**src/rtl/e_pipe_reg_pkg.sv**
```systemverilog
// Shared constants for the D/E pipeline register.
// Contents:
//   NOP_INSTR        - bubble instruction word (sll $0,$0,0)
//   RESET_PC_DEFAULT - default PC loaded on reset and bubble
//   TNEW_W           - width of the hazard Tnew field
//   TNEW_E_DEC       - Tnew decrement applied when moving from D to E
//   tnew_sat_dec()   - Tnew decrement saturating at zero
package e_pipe_reg_pkg;

  localparam logic [31:0] NOP_INSTR        = 32'h0000_0000;
  localparam logic [31:0] RESET_PC_DEFAULT = 32'h0000_3000;

  localparam int unsigned        TNEW_W     = 2;
  localparam logic [TNEW_W-1:0]  TNEW_E_DEC = 2'd1;

  // An instruction already producing its result in D stays at 0 in E.
  function automatic logic [TNEW_W-1:0] tnew_sat_dec(input logic [TNEW_W-1:0] tnew);
    return (tnew >= TNEW_E_DEC) ? (tnew - TNEW_E_DEC) : '0;
  endfunction

endpackage

```
**src/rtl/e_pipe_reg_if.sv**
```systemverilog
// Bundle between the D stage, the D/E register and the E stage.
// Modports:
//   master - D-stage side: drives en/clr and the D_* bundle, observes E_*
//   slave  - the register: consumes en/clr and D_*, drives E_*
// With E_PIPE_STAT_EN defined the bundle also carries the bubble and
// instruction counters E_bubble_cnt / E_instr_cnt.
interface e_pipe_reg_if
  import e_pipe_reg_pkg::*;
#(
  parameter int unsigned WIDTH = 32
) ();

  logic              en;
  logic              clr;
  logic [31:0]       D_instr;
  logic [WIDTH-1:0]  D_pc;
  logic [WIDTH-1:0]  D_rs_val;
  logic [WIDTH-1:0]  D_rt_val;
  logic [WIDTH-1:0]  D_ext;
  logic [TNEW_W-1:0] D_tnew;

  logic [31:0]       E_instr;
  logic [WIDTH-1:0]  E_pc;
  logic [WIDTH-1:0]  E_rs_val;
  logic [WIDTH-1:0]  E_rt_val;
  logic [WIDTH-1:0]  E_ext;
  logic [TNEW_W-1:0] E_tnew;
  logic              E_valid;
`ifdef E_PIPE_STAT_EN
  logic [31:0]       E_bubble_cnt;
  logic [31:0]       E_instr_cnt;
`endif

  modport master (
    output en, clr, D_instr, D_pc, D_rs_val, D_rt_val, D_ext, D_tnew,
    input  E_instr, E_pc, E_rs_val, E_rt_val, E_ext, E_tnew, E_valid
`ifdef E_PIPE_STAT_EN
    , input E_bubble_cnt, E_instr_cnt
`endif
  );

  modport slave (
    input  en, clr, D_instr, D_pc, D_rs_val, D_rt_val, D_ext, D_tnew,
    output E_instr, E_pc, E_rs_val, E_rt_val, E_ext, E_tnew, E_valid
`ifdef E_PIPE_STAT_EN
    , output E_bubble_cnt, E_instr_cnt
`endif
  );

endinterface

```
**src/rtl/e_pipe_reg_pipe_field_reg.sv**
```systemverilog
// pipe_field_reg: one field of the D/E pipeline register.
// Ports:
//   clk   - rising-edge clock
//   reset - asynchronous active-high reset, loads RST_VAL
//   en    - 1 = capture d, 0 = hold
//   clr   - 1 = load CLR_VAL, overrides en
//   d     - next value
//   q     - registered value
module pipe_field_reg #(
  parameter int unsigned      WIDTH   = 32,
  parameter logic [WIDTH-1:0] RST_VAL = '0,
  parameter logic [WIDTH-1:0] CLR_VAL = '0
) (
  input  logic             clk,
  input  logic             reset,
  input  logic             en,
  input  logic             clr,
  input  logic [WIDTH-1:0] d,
  output logic [WIDTH-1:0] q
);

  logic [WIDTH-1:0] q_d, q_q;

  always_comb begin
    q_d = q_q;
    if (clr) begin
      q_d = CLR_VAL;
    end else if (en) begin
      q_d = d;
    end
  end

  always_ff @(posedge clk or posedge reset) begin
    if (reset) begin
      q_q <= RST_VAL;
    end else begin
      q_q <= q_d;
    end
  end

  assign q = q_q;

endmodule

```
**src/rtl/e_pipe_reg.sv**
```systemverilog
// e_pipe_reg: D/E pipeline register feeding the E-stage ALU and hazard logic.
// Ports:
//   clk   - rising-edge clock
//   reset - asynchronous active-high reset
//   bus   - e_pipe_reg_if.slave: en/clr control, D_* bundle in, E_* bundle out
// Priority per edge: reset > clr (bubble) > en = 0 (hold) > capture.
// Optional feature macro E_PIPE_STAT_EN adds E_bubble_cnt / E_instr_cnt.
module e_pipe_reg
  import e_pipe_reg_pkg::*;
#(
  parameter int unsigned      WIDTH    = 32,
  parameter logic [WIDTH-1:0] RESET_PC = RESET_PC_DEFAULT[WIDTH-1:0]
) (
  input logic         clk,
  input logic         reset,
  e_pipe_reg_if.slave bus
);

  logic [TNEW_W-1:0] tnew_e;

  assign tnew_e = tnew_sat_dec(bus.D_tnew);

  pipe_field_reg #(.WIDTH(32), .RST_VAL(NOP_INSTR), .CLR_VAL(NOP_INSTR)) u_instr (
    .clk(clk), .reset(reset), .en(bus.en), .clr(bus.clr), .d(bus.D_instr), .q(bus.E_instr)
  );

  pipe_field_reg #(.WIDTH(WIDTH), .RST_VAL(RESET_PC), .CLR_VAL(RESET_PC)) u_pc (
    .clk(clk), .reset(reset), .en(bus.en), .clr(bus.clr), .d(bus.D_pc), .q(bus.E_pc)
  );

  pipe_field_reg #(.WIDTH(WIDTH)) u_rs_val (
    .clk(clk), .reset(reset), .en(bus.en), .clr(bus.clr), .d(bus.D_rs_val), .q(bus.E_rs_val)
  );

  pipe_field_reg #(.WIDTH(WIDTH)) u_rt_val (
    .clk(clk), .reset(reset), .en(bus.en), .clr(bus.clr), .d(bus.D_rt_val), .q(bus.E_rt_val)
  );

  pipe_field_reg #(.WIDTH(WIDTH)) u_ext (
    .clk(clk), .reset(reset), .en(bus.en), .clr(bus.clr), .d(bus.D_ext), .q(bus.E_ext)
  );

  pipe_field_reg #(.WIDTH(TNEW_W)) u_tnew (
    .clk(clk), .reset(reset), .en(bus.en), .clr(bus.clr), .d(tnew_e), .q(bus.E_tnew)
  );

  // Valid marks capture versus bubble only; a captured all-zero word is still valid.
  pipe_field_reg #(.WIDTH(1)) u_valid (
    .clk(clk), .reset(reset), .en(bus.en), .clr(bus.clr), .d(1'b1), .q(bus.E_valid)
  );

`ifdef E_PIPE_STAT_EN
  logic [31:0] bubble_cnt_d, bubble_cnt_q;
  logic [31:0] instr_cnt_d, instr_cnt_q;

  always_comb begin
    bubble_cnt_d = bubble_cnt_q;
    instr_cnt_d  = instr_cnt_q;
    if (bus.clr) begin
      bubble_cnt_d = bubble_cnt_q + 32'd1;
    end else if (bus.en) begin
      instr_cnt_d = instr_cnt_q + 32'd1;
    end
  end

  always_ff @(posedge clk or posedge reset) begin
    if (reset) begin
      bubble_cnt_q <= '0;
      instr_cnt_q  <= '0;
    end else begin
      bubble_cnt_q <= bubble_cnt_d;
      instr_cnt_q  <= instr_cnt_d;
    end
  end

  assign bus.E_bubble_cnt = bubble_cnt_q;
  assign bus.E_instr_cnt  = instr_cnt_q;
`endif

endmodule

```
**src/flat_wrapper.sv**
```systemverilog
// flat-port wrapper written by rule: the top's interface ports become plain ports
module e_pipe_reg_flat import e_pipe_reg_pkg::*;
#(
  parameter int unsigned      WIDTH    = 32,
  parameter logic [WIDTH-1:0] RESET_PC = RESET_PC_DEFAULT[WIDTH-1:0]
)
  (clk, reset, bus_en, bus_clr, bus_D_instr, bus_D_pc, bus_D_rs_val, bus_D_rt_val, bus_D_ext, bus_D_tnew, bus_E_instr, bus_E_pc, bus_E_rs_val, bus_E_rt_val, bus_E_ext, bus_E_tnew, bus_E_valid);
  e_pipe_reg_if #(.WIDTH(WIDTH)) bus_i ();
  input logic clk;
  input logic reset;
  input wire logic [$bits(bus_i.en)-1:0] bus_en;
  input wire logic [$bits(bus_i.clr)-1:0] bus_clr;
  input wire logic [$bits(bus_i.D_instr)-1:0] bus_D_instr;
  input wire logic [$bits(bus_i.D_pc)-1:0] bus_D_pc;
  input wire logic [$bits(bus_i.D_rs_val)-1:0] bus_D_rs_val;
  input wire logic [$bits(bus_i.D_rt_val)-1:0] bus_D_rt_val;
  input wire logic [$bits(bus_i.D_ext)-1:0] bus_D_ext;
  input wire logic [$bits(bus_i.D_tnew)-1:0] bus_D_tnew;
  output wire logic [$bits(bus_i.E_instr)-1:0] bus_E_instr;
  output wire logic [$bits(bus_i.E_pc)-1:0] bus_E_pc;
  output wire logic [$bits(bus_i.E_rs_val)-1:0] bus_E_rs_val;
  output wire logic [$bits(bus_i.E_rt_val)-1:0] bus_E_rt_val;
  output wire logic [$bits(bus_i.E_ext)-1:0] bus_E_ext;
  output wire logic [$bits(bus_i.E_tnew)-1:0] bus_E_tnew;
  output wire logic [$bits(bus_i.E_valid)-1:0] bus_E_valid;
  assign bus_i.en = bus_en;
  assign bus_i.clr = bus_clr;
  assign bus_i.D_instr = bus_D_instr;
  assign bus_i.D_pc = bus_D_pc;
  assign bus_i.D_rs_val = bus_D_rs_val;
  assign bus_i.D_rt_val = bus_D_rt_val;
  assign bus_i.D_ext = bus_D_ext;
  assign bus_i.D_tnew = bus_D_tnew;
  assign bus_E_instr = bus_i.E_instr;
  assign bus_E_pc = bus_i.E_pc;
  assign bus_E_rs_val = bus_i.E_rs_val;
  assign bus_E_rt_val = bus_i.E_rt_val;
  assign bus_E_ext = bus_i.E_ext;
  assign bus_E_tnew = bus_i.E_tnew;
  assign bus_E_valid = bus_i.E_valid;
  e_pipe_reg #(.WIDTH(WIDTH), .RESET_PC(RESET_PC)) u_core (.clk(clk), .reset(reset), .bus(bus_i));
endmodule
```
**config.mk**
```make
export PLATFORM = asap7
export DESIGN_NAME = e_pipe_reg_flat
export DESIGN_NICKNAME = d
export VERILOG_FILES = /design/src/rtl/e_pipe_reg_pkg.sv /design/src/rtl/e_pipe_reg_if.sv /design/src/rtl/e_pipe_reg_pipe_field_reg.sv /design/src/rtl/e_pipe_reg.sv /design/src/flat_wrapper.sv
export SDC_FILE = /design/constraint.sdc
export NUM_CORES = 1
export LEC_CHECK = 0
export BUFFER_PORTS_ARGS = -buffer_cell BUFx2_ASAP7_75t_R
export CAP_MARGIN = 10
export CORE_MARGIN = 1.2
export CORE_UTILIZATION = 48
export CORNER = WC
export DETAILED_ROUTE_END_ITERATION = 10
export HOLD_SLACK_MARGIN = 5.0
export PLACE_DENSITY = 0.74
export SYNTH_ARGS = -nofsm -noshare
export SYNTH_HDL_FRONTEND = slang
export SYNTH_SLANG_ARGS = --single-unit
```
**constraint.sdc**
```tcl
# times in ps, capacitances in fF
create_clock -name clk -period 1470 [get_ports clk]
set_clock_uncertainty 10 [all_clocks]
set_input_delay 220.5 -clock clk [delete_from_list [all_inputs] [get_ports clk]]
set_output_delay 220.5 -clock clk [all_outputs]
set_load 1 [all_outputs]
```
==> Yosys cells after proc, flatten, opt, wreduce, memory -nomap -nowiden <==
Index checks and enable logic that the tools add are counted.
{ "word_totals": {"register_bits": 163, "in_bits": 166, "out_inout_bits": 163, "wordCells": 25} }
{ "op_classes": {"n_addsub": 1, "n_lt_le_gt_ge": 1, "muxes": 15, "reduce_logical": 1} }
{ "ops": {"columns": ["cell", "n"], "rows": [
  ["32-bit two-way mux", 10],
  ["2-bit two-way mux", 3],
  ["2-bit by 1-bit >= comparator with 1-bit output (second input constant)", 1],
  ["1-bit two-way mux", 2],
  ["2-bit nonzero test", 1],
  ["2-bit by 1-bit subtractor with 2-bit output (second input constant)", 1]
]} }

==> Logic depth before layout (Yosys ltp) <==
Gate-level depths: netlist (run 1).
{ "logic_depth": {"ltp_word": 4, "depth_mapped": 5, "depth_no_buf": 2} }

==> Modules after synthesis <==
From an unflattened synthesis (run 1), not the netlist that was laid out.
{ "unflattened": {"cells_unflattened": 888, "hier_area_um2": 126.919} }
{ "modules_own_cells": {"columns": ["module", "cells_per_inst", "n_inst", "area_per_inst_um2"], "rows": [
  ["pipe_field_reg (u_core.u_ext ...)", 173, 4, 24.903],
  ["pipe_field_reg (u_core.u_pc)", 173, 1, 24.655],
  ["pipe_field_reg (u_core.u_tnew)", 12, 1, 1.516],
  ["pipe_field_reg (u_core.u_valid)", 7, 1, 0.802],
  ["e_pipe_reg", 4, 1, 0.335]
]} }

==> Least setup slack after synthesis (run 1) <==
OpenSTA, ideal clock, no wires.
{ "synth_path": {"path_type": "input port to flip-flop", "startpoint": "input port bus_en", "endpoint": "register u_core.u_pc.q_q[25] (netlist: u_core.u_pc.q[25])", "required_ps": 1425.9, "n_path_buf": 3, "setup_time_ps": 34.1, "t_arrival_ps": 363.0, "path_stages": 5, "path_slack_ps": 1062.8, "path_cell_list": "BUFx12f BUFx12f BUFx4f NOR2x1 OA21x2"} }
{ "synth_between": {"elab_chain_cells": 1} }
{ "synth_lines": {"columns": ["item", "line", "rtl"], "rows": [
  ["start: declaration", "flat_wrapper.sv:11", "input wire logic [$bits(bus_i.en)-1:0] bus_en;"],
  ["2-bit nonzero test (no source line)", null, null],
  ["end signal: assignment", "e_pipe_reg_pipe_field_reg.sv:37", "q_q <= q_d;"],
  ["end: declaration", "e_pipe_reg_pipe_field_reg.sv:22", "logic [WIDTH-1:0] q_d, q_q;"]
]} }
Every way passes these cells.
A chain may end at the register's enable or synchronous reset.

==> Worst setup path after layout (run 1) <==
{ "layout_path": {"startpoint": "register u_core.u_instr.q_q[1] (netlist: u_core.u_instr.q[1])", "endpoint": "output port bus_E_instr[1]"} }
{ "layout_lines": {"columns": ["item", "line", "rtl"], "rows": [
  ["start: declaration", "e_pipe_reg_pipe_field_reg.sv:22", null],
  ["start signal: assignment", "e_pipe_reg_pipe_field_reg.sv:37", null],
  ["end: declaration", "flat_wrapper.sv:19", "output wire logic [$bits(bus_i.E_instr)-1:0] bus_E_instr;"]
]} }
No word-level cell between the ends.

==> qor.csv, run 1 <==
metric;value;unit
Compound-Gate Fraction of Synth Area;0.135;
Final Hold Fails;0;
via/cell ratio;5.83;
die area;337;um^2
ANT nets after route;0;
pre-CTS setup slack;833;ps
clock sink count;163;
Hold WC Path Type;flip-flop to flip-flop;
post-synthesis xor/xnor area fraction;0;
layout net count;1497;
unrepaired setup endpoints after global routing;no;
Core Area;249;um^2
area leader, netlist;DFFASRHQNx1;
via count;8511;
Slew HR;0.00991;
actual slew at the worst max-slew pin;317;ps
Placer Congestion;0.552;
Max VDD drop;0.606;mV
Mapped Avg Cell Area;0.141;um^2
ant diodes;0;
wirelength, routed;2730;um
total CTS buffers;17;
Yosys cell types;15;
clk slew on worst S/H paths;26;ps
GR Util All Layers;0.0974;
largest family of logic cells by synthesized area;simple AND/OR/NAND/NOR gates;
post_cts resized;0;
final setup TNS;0;ps
critical path class;flip-flop to output pin;
cell count of the worst reg-to-reg path;2;
Final Critical Period;515;ps
Slowest Stage Delay on Critical Path;101;ps
clock buffer depth;2;
post-synthesis sequential area ratio;0.505;
drt drc;0;
DP Area;150;um^2
Post-DP HPWL;2010;um
Syn. warnings;1;
leading cell type by number of instances after synthesis;INVx1;
I/O Buffers;328;
Setup violations, final;0;
largest net degree at the start of global routing;111;
Post-Syn Instances;871;
Adder-Cell Fraction of Synth Area;0;
fin. max-slew vios;0;
Die Y;18.4;um
overall die width;18.4;um
Post-synth top cells;INVx1, DFFASRHQNx1, NOR2x1, OA21x2, AND2x2;
simple-gate portion of the synthesized area;0.241;
pwr/cell area;1360;nW/um^2
Synth top area share;0.505;
Top FF cell, synth;DFFASRHQNx1;
top cells by area, synth;DFFASRHQNx1, OA21x2, NOR2x1, AND2x2, INVx1;
number of synthesized register bits;163;
maximum operating frequency;1.94;GHz
critical path arrival;285;ps
CP max FO;2;
post-synthesis cell area;122;um^2
Initial DRT Pass Iterations;3;
# rows;58;
CTS tree;done;
first-pass GRT wire length;4250;um
vias in the first global route;8105;
Skew-Pair Late Insertion Delay;125;ps
initial drt markers;173;
Root Buffer;BUFx4;
leak pwr;1720;nW
CP endpoint kind;output pin;
cts hold-fix bufs;0;
post-route setup slack;955;ps
# IOs;329;
Worst EP required;1240;ps
H-Tree Depth;4;
Worst path slowest cell;DFFASRHQNx1;
Tcrit/Tclk final;0.351;
share of post-route cells with drive strength above 1;0.512;
final core occ;0.628;
Finished Cell Area;156;um^2
startpoint types;flip-flop;
FFs w/ async S/R, synth;1.00;
CP Cell Sequence;INVx1 -> BUFx2;
max_cap viols;0;
WL per Instance;1.87;um
grt ovf;0;
initial core utilization;0.492;
WHS Path Cells;2;
# Post-CTS Setup Buffers;0;
outcome;completed;
Layout area overhead;27.6;%
## cell usage in the layout, fill, tap and decap left out
master / count
OA21x2: 159
INVx8: 1
BUFx5: 3
AND2x2: 142
BUFx10: 18
CKINVDCx6p67: 2
AND2x4: 19
NOR2x1: 162
INVx6: 5
OR3x1: 2
BUFx4: 1
INVx3: 1
AO32x1: 2
CKINVDCx5p33: 1
INVx4: 2
INVx5: 2
BUFx2: 328
BUFx3: 2
DFFASRHQNx1: 163
TIEHIx1: 163
BUFx6f: 1
INVx1: 164
BUFx8: 1
## per-stage QoR
stage	hold slack, ps	instances	power (mW)
floorplan	98.5	1033	0.111
global placement	96.1	1428	0.123
detailed placement	96.6	1428	0.123
CTS	96.4	1460	0.214
global route	101	1460	0.221
finish	96.2	1460	0.213
## metal layers
layer  track usage  wire (um)  up-vias
M7               0          0        -
M3           0.166       1150      571
M4          0.0520        342      211
M5          0.0525        233        2
M1               -          -     3326
M2           0.218       1010     4401
M6               0          0        0
## cell type report
class	count	area, um^2
tap	116	3.38
multi-input combinational	486	46.0
timing repair buffer	334	24.7
tie	163	7.13
sequential	163	61.8
inverter	166	7.36
clock buffer	20	3.85
fill	1372	92.4
clock inverter	12	2.01
## sequential cells by signal, indices dropped and copies added (netlist names)
name,flops
u_core.u_instr.q,32
u_core.u_pc.q,32
u_core.u_tnew.q,2
u_core.u_valid.q,1
u_core.u_ext.q,32
u_core.u_rs_val.q,32
u_core.u_rt_val.q,32
## report_power, final
| group | internal, mW | switching, mW | total, mW |
|---|---|---|---|
| registers | 0.0738 | 0.00408 | 0.0782 |
| clock network | 0.0472 | 0.0443 | 0.0917 |
| logic | 0.0223 | 0.0196 | 0.0432 |
## worst paths after layout
kind | start | to | slack (ps)
max | u_core.u_instr.q[1] | bus_E_instr[1] | 955
min | u_core.u_tnew.q[0] | u_core.u_tnew.q[0] | 96
max reg2reg | u_core.u_pc.q[25] | u_core.u_pc.q[25] | 1267
min reg2reg | u_core.u_tnew.q[0] | u_core.u_tnew.q[0] | 96
max in group asynchronous | reset | u_core.u_pc.q[12] | 1028
min in group asynchronous | reset | u_core.u_ext.q[12] | 136
## worst max-delay path, delay by kind of cell (launching register included)
family / cells / cell delay (ps)
flops: 1 / 101
buf+inv: 2 / 59
## cells by family after synthesis
family | count (synthesis)
other | 1
buffers and inverters | 221
flip-flops | 163
AND/OR/NAND/NOR | 325
AO/OA/AOI/OAI | 161
Power figures use the tool's default switching activity.
==> inputs of run 2 (changes only) <==
clock period = 525 ps   (was 1470 ps; I/O delays follow)
==> run 2 against run 1 <==
Compared with the run above: first-iteration DRC count increased by 25%; critical path depth stayed put; count of clock-buffer cells in the layout stayed put; setup slack worse by 810 ps; combinational power grew to 3.2 times the previous value; design area up 8.8%; total power rose to 2.9 times the previous value; via count grew 11%.
==> qor.csv, run 2 (synthesis gave the netlist of run 1 again) <==
metric;value;unit
Layout area overhead;38.8;%
pre-CTS setup slack;138;ps
share of post-route cells with drive strength above 1;0.568;
leak pwr;1910;nW
wirelength, routed;2930;um
drt drc;0;
startpoint types;flip-flop;
Die Y;18.4;um
fin. max-slew vios;0;
GR Util All Layers;0.103;
Worst path slowest cell;DFFASRHQNx1;
actual slew at the worst max-slew pin;225;ps
clock buffer depth;2;
unrepaired setup endpoints after global routing;no;
Final Critical Period;378;ps
Slew HR;0.298;
max_cap viols;0;
ANT nets after route;0;
largest net degree at the start of global routing;90;
# fillers;1259;
I/O Buffers;328;
clk slew on worst S/H paths;28;ps
CP Cell Sequence;INVx1 -> BUFx2;
Hold WC Path Type;input pin to flip-flop;
WL per Instance;1.79;um
total CTS buffers;17;
Post-DP HPWL;2110;um
maximum operating frequency;2.65;GHz
via/cell ratio;5.80;
CTS tree;done;
H-Tree Depth;4;
Final Hold Fails;0;
clock sink count;163;
post_cts resized;0;
FF/Latch Area;61.8;um^2
initial core utilization;0.492;
final setup TNS;0;ps
Fin Hold WS;11.4;ps
die area;337;um^2
outcome;completed;
CP endpoint kind;output pin;
initial drt markers;217;
most frequent cells in the layout;BUFx2, INVx1, DFFASRHQNx1, TIEHIx1, NOR2x1;
vias in the first global route;8812;
Root Buffer;BUFx4;
most common cell after layout, fill and taps aside;BUFx2;
Slowest Stage Delay on Critical Path;106;ps
Initial DRT Pass Iterations;4;
ant diodes;0;
final core occ;0.683;
Placer Congestion;0.558;
grt ovf;0;
layout net count;1673;
# IOs;329;
overall die width;18.4;um
Core Area;249;um^2
# rows;58;
critical path class;flip-flop to output pin;
critical path arrival;289;ps
Skew-Pair Late Insertion Delay;124;ps
area taken by multi-input logic gates;46.0;um^2
Tcrit/Tclk final;0.720;
Worst EP required;436;ps
CP max FO;2;
Setup violations, final;0;
Max VDD drop;1.93;mV
via count;9487;
first-pass GRT wire length;4540;um
pwr/cell area;3610;nW/um^2
post-route setup slack;147;ps
run 2: cell count changes in the layout (fill, tap and decap cells not counted), moves of 2 or more:
cell    previous run  this run
BUFx2            328       490
BUFx3              2         5
BUFx6f             1        11
BUFx8              1         3
INVx5              2         5
INVx6              5         2
run 2: critical path: cells and delay by family, from the launching register on:
family	cells	cell delay (ps)
flops	1	106
buf+inv	2	59
run 2: repair_timing:
action                    4_1_cts  5_1_grt
setup buffers                   0        0
hold buffers                  121       39
hold endpoints to repair      191       39
run 2: path summary, 6_finish.rpt:
path | cells past startpoint | endpoint | startpoint | slack (ps)
max in group asynchronous | 5 | u_core.u_rt_val.q[8] | reset | 293
worst max-delay path | 2 | bus_E_pc[3] | u_core.u_pc.q[3] | 147
worst max register to register | 3 | u_core.u_tnew.q[1] | u_core.u_tnew.q[1] | 303
worst min-delay path | 3 | u_core.u_rs_val.q[20] | bus_D_rs_val[20] | 11
min in group asynchronous | 4 | u_core.u_rs_val.q[26] | reset | 34
worst min register to register | 2 | u_core.u_valid.q | u_core.u_valid.q | 98
run 2: layout make-up:
type	count	area share
inverter	166	0.0435
clock inverter	12	0.0118
clock buffer	20	0.0231
timing repair buffer	510	0.225
sequential	163	0.364
tie	163	0.0420
tap	116	0.0199
multi-input combinational	486	0.271
run 2: routing by layer:
layer,track usage,routed length [um],vias to the layer above
M5,0.0411,180,0
M3,0.197,1370,716
M4,0.0475,362,189
M6,0,0,0
M7,0,0,-
M1,-,-,3678
M2,0.224,1020,4904
run 2: per-stage QoR:
| stage | area [um^2] | std cells | power, mW |
|---|---|---|---|
| finish | 170 | 1636 | 0.613 |
| global placement | 152 | 1444 | 0.343 |
| floorplan | 130 | 1033 | 0.306 |
| global route | 170 | 1636 | 0.634 |
| detailed placement | 152 | 1444 | 0.343 |
| CTS | 167 | 1597 | 0.612 |
run 2: power breakdown:
part / internal [mW] / switching (mW)
Sequential: 0.207 / 0.0116
Combinational: 0.0750 / 0.0609
Clock: 0.134 / 0.123
Total: 0.416 / 0.195
==> inputs of run 3 (changes only) <==
CORE_UTILIZATION = 47   (was 48)
PLACE_DENSITY = 0.76   (was 0.74)
clock period = 310 ps   (was 525 ps; I/O delays follow)
==> run 3 against run 2 <==
Compared with the run above: first-iteration DRC count down 4.6%; count of clock-buffer cells in the layout down 1; clock power up 64%; die area up 1.8%; critical path type unchanged; design area up 20%; largest power group unchanged; setup slack worse by 180 ps; final cell count up 26%; the run now ends with setup timing unresolved; combinational power up 140%; register-to-register slack worse by 290 ps; highest routed layer unchanged; critical path depth unchanged.
==> qor.csv, run 3 (synthesis gave the netlist of run 1 again) <==
metric;value;unit
outcome;complete, but fails checks;
failing checks;setup timing;
Placer Congestion;0.556;
leak pwr;2520;nW
WP buf/inv;2;
Final Critical Period;342;ps
placed cell count;1462;
clock sink count;163;
ANT nets after route;0;
M3 GRT Util;0.286;
max_cap viols;0;
I/O Buffers;328;
maximum operating frequency;2.92;GHz
grt ovf;0;
GR peak layer;M3;
Max VDD drop;3.97;mV
initial core utilization;0.477;
die area;344;um^2
# rows;59;
Worst EP required;254;ps
WL per Instance;1.96;um
Logic pwr share;0.294;
Layout area overhead;66.1;%
pwr/cell area;5490;nW/um^2
r2r setup slk;17;ps
Layout Cells excl Fill;2056;
M2 usage;0.265;
R2R Path Start;u_core.u_tnew.q[1];
Hold WC Path Type;input pin to async pin;
internal power;0.757;mW
total CTS buffers;17;
wirelength, routed;4030;um
clock buffer depth;2;
switching portion of total power;0.320;
Worst path slowest cell;DFFASRHQNx1;
drt drc;0;
fin. max-slew vios;0;
via/cell ratio;5.83;
CTS tree;done;
via count;12000;
critical path arrival;286;ps
Root Buffer;BUFx4;
Tcrit/Tclk final;1.10;
cell count of the worst reg-to-reg path;5;
initial drt markers;207;
clk slew on worst S/H paths;27;ps
layout net count;2092;
ant diodes;0;
Setup violations, final;163;
Post-DP HPWL;2180;um
overall die width;18.5;um
actual slew at the worst max-slew pin;246;ps
Core Area;256;um^2
# IOs;329;
first-pass GRT wire length;5830;um
Psw;0.358;mW
critical path class;flip-flop to output pin;
GR Util All Layers;0.132;
CP max FO;2;
Die Y;18.5;um
vias in the first global route;11500;
Crit path max-delay family;flip-flops;
final core occ;0.793;
most common cell after layout, fill and taps aside;BUFx2;
Final Hold Fails;0;
Slew HR;0.232;
CP endpoint kind;output pin;
Fin Hold WS;12.7;ps
most frequent cells in the layout;BUFx2, BUFx3, INVx1, DFFASRHQNx1, TIEHIx1;
Final Power;1.12;mW
CP Cell Sequence;INVx1 -> BUFx3;
share of post-route cells with drive strength above 1;0.662;
Clk pwr share;0.377;
Skew-Pair Late Insertion Delay;121;ps
worst r2r dst;u_core.u_tnew.q[1];
GR Layer Usage M4;0.0437;
post-route setup slack;-32.2;ps
unrepaired setup endpoints after global routing;yes;
H-Tree Depth;4;
Reg power frac;0.328;
Slowest Stage Delay on Critical Path;99;ps
startpoint types;flip-flop;
largest net degree at the start of global routing;39;
Initial DRT Pass Iterations;4;
-- run 3: tightest hold or removal path, cell delays in order --
cell and delay (ps):
BUFx2 23, BUFx2 27, BUFx2 27, BUFx2 33
INVx6 31
-- run 3: worst max-delay path by stage --
| stage | from | endpoint | cells after the start |
|---|---|---|---|
| 4_1_cts | u_core.u_rs_val.q[1] | bus_E_rs_val[1] | 2 |
| 5_1_grt | u_core.u_rt_val.q[28] | bus_E_rt_val[28] | 2 |
| 3_3_place_gp | bus_en | u_core.u_ext.q[11] | 4 |
| 3_5_place_dp | bus_en | u_core.u_rs_val.q[5] | 4 |
| 2_1_floorplan | reset | u_core.u_pc.q[12] | 1 |
| 6_report | u_core.u_rt_val.q[29] | bus_E_rt_val[29] | 2 |
-- run 3: layer usage --
layer / routed length, um / up-vias / share of wire
M3: 2120 / 1077 / 0.53
M4: 513 / 215 / 0.13
M5: 229 / 0 / 0.057
M1: - / 4515 / -
M7: 0 / - / 0
M2: 1160 / 6189 / 0.29
M6: 0 / 0 / 0
-- run 3: stage by stage --
stage / setup slack [ps] / TNS [ps] / area [um^2]
after global routing: -42.2 / -5004 / 203
after CTS: -32.1 / -3056 / 196
after detailed placement: 14.2 / 0 / 155
after global placement: 17.2 / 0 / 155
after floorplan: 2.16 / 0 / 130
final: -32.2 / -3117 / 203
-- run 3: final cells by class --
type,count,area [um^2]
fill,890,53.0
tie,163,7.13
clock buffer,19,3.75
clock inverter,12,1.62
sequential,163,61.8
timing repair buffer,929,72.2
tap,118,3.44
multi-input combinational,486,46.0
inverter,166,7.39
-- run 3: repair_timing --
action	in CTS	in global routing
hold endpoints to repair	206	14
setup buffers	136	78
resized for setup	163	0
setup endpoints to repair	163	163
hold buffers	328	21
-- run 3: power by group through the flow --
stage / Combinational, mW / Sequential [mW] / Clock, mW
6_report: 0.329 / 0.367 / 0.422
5_1_grt: 0.344 / 0.368 / 0.437
4_1_cts: 0.302 / 0.366 / 0.423
3_5_place_dp: 0.210 / 0.377 / 0
3_3_place_gp: 0.207 / 0.377 / 0
2_1_floorplan: 0.144 / 0.374 / 0
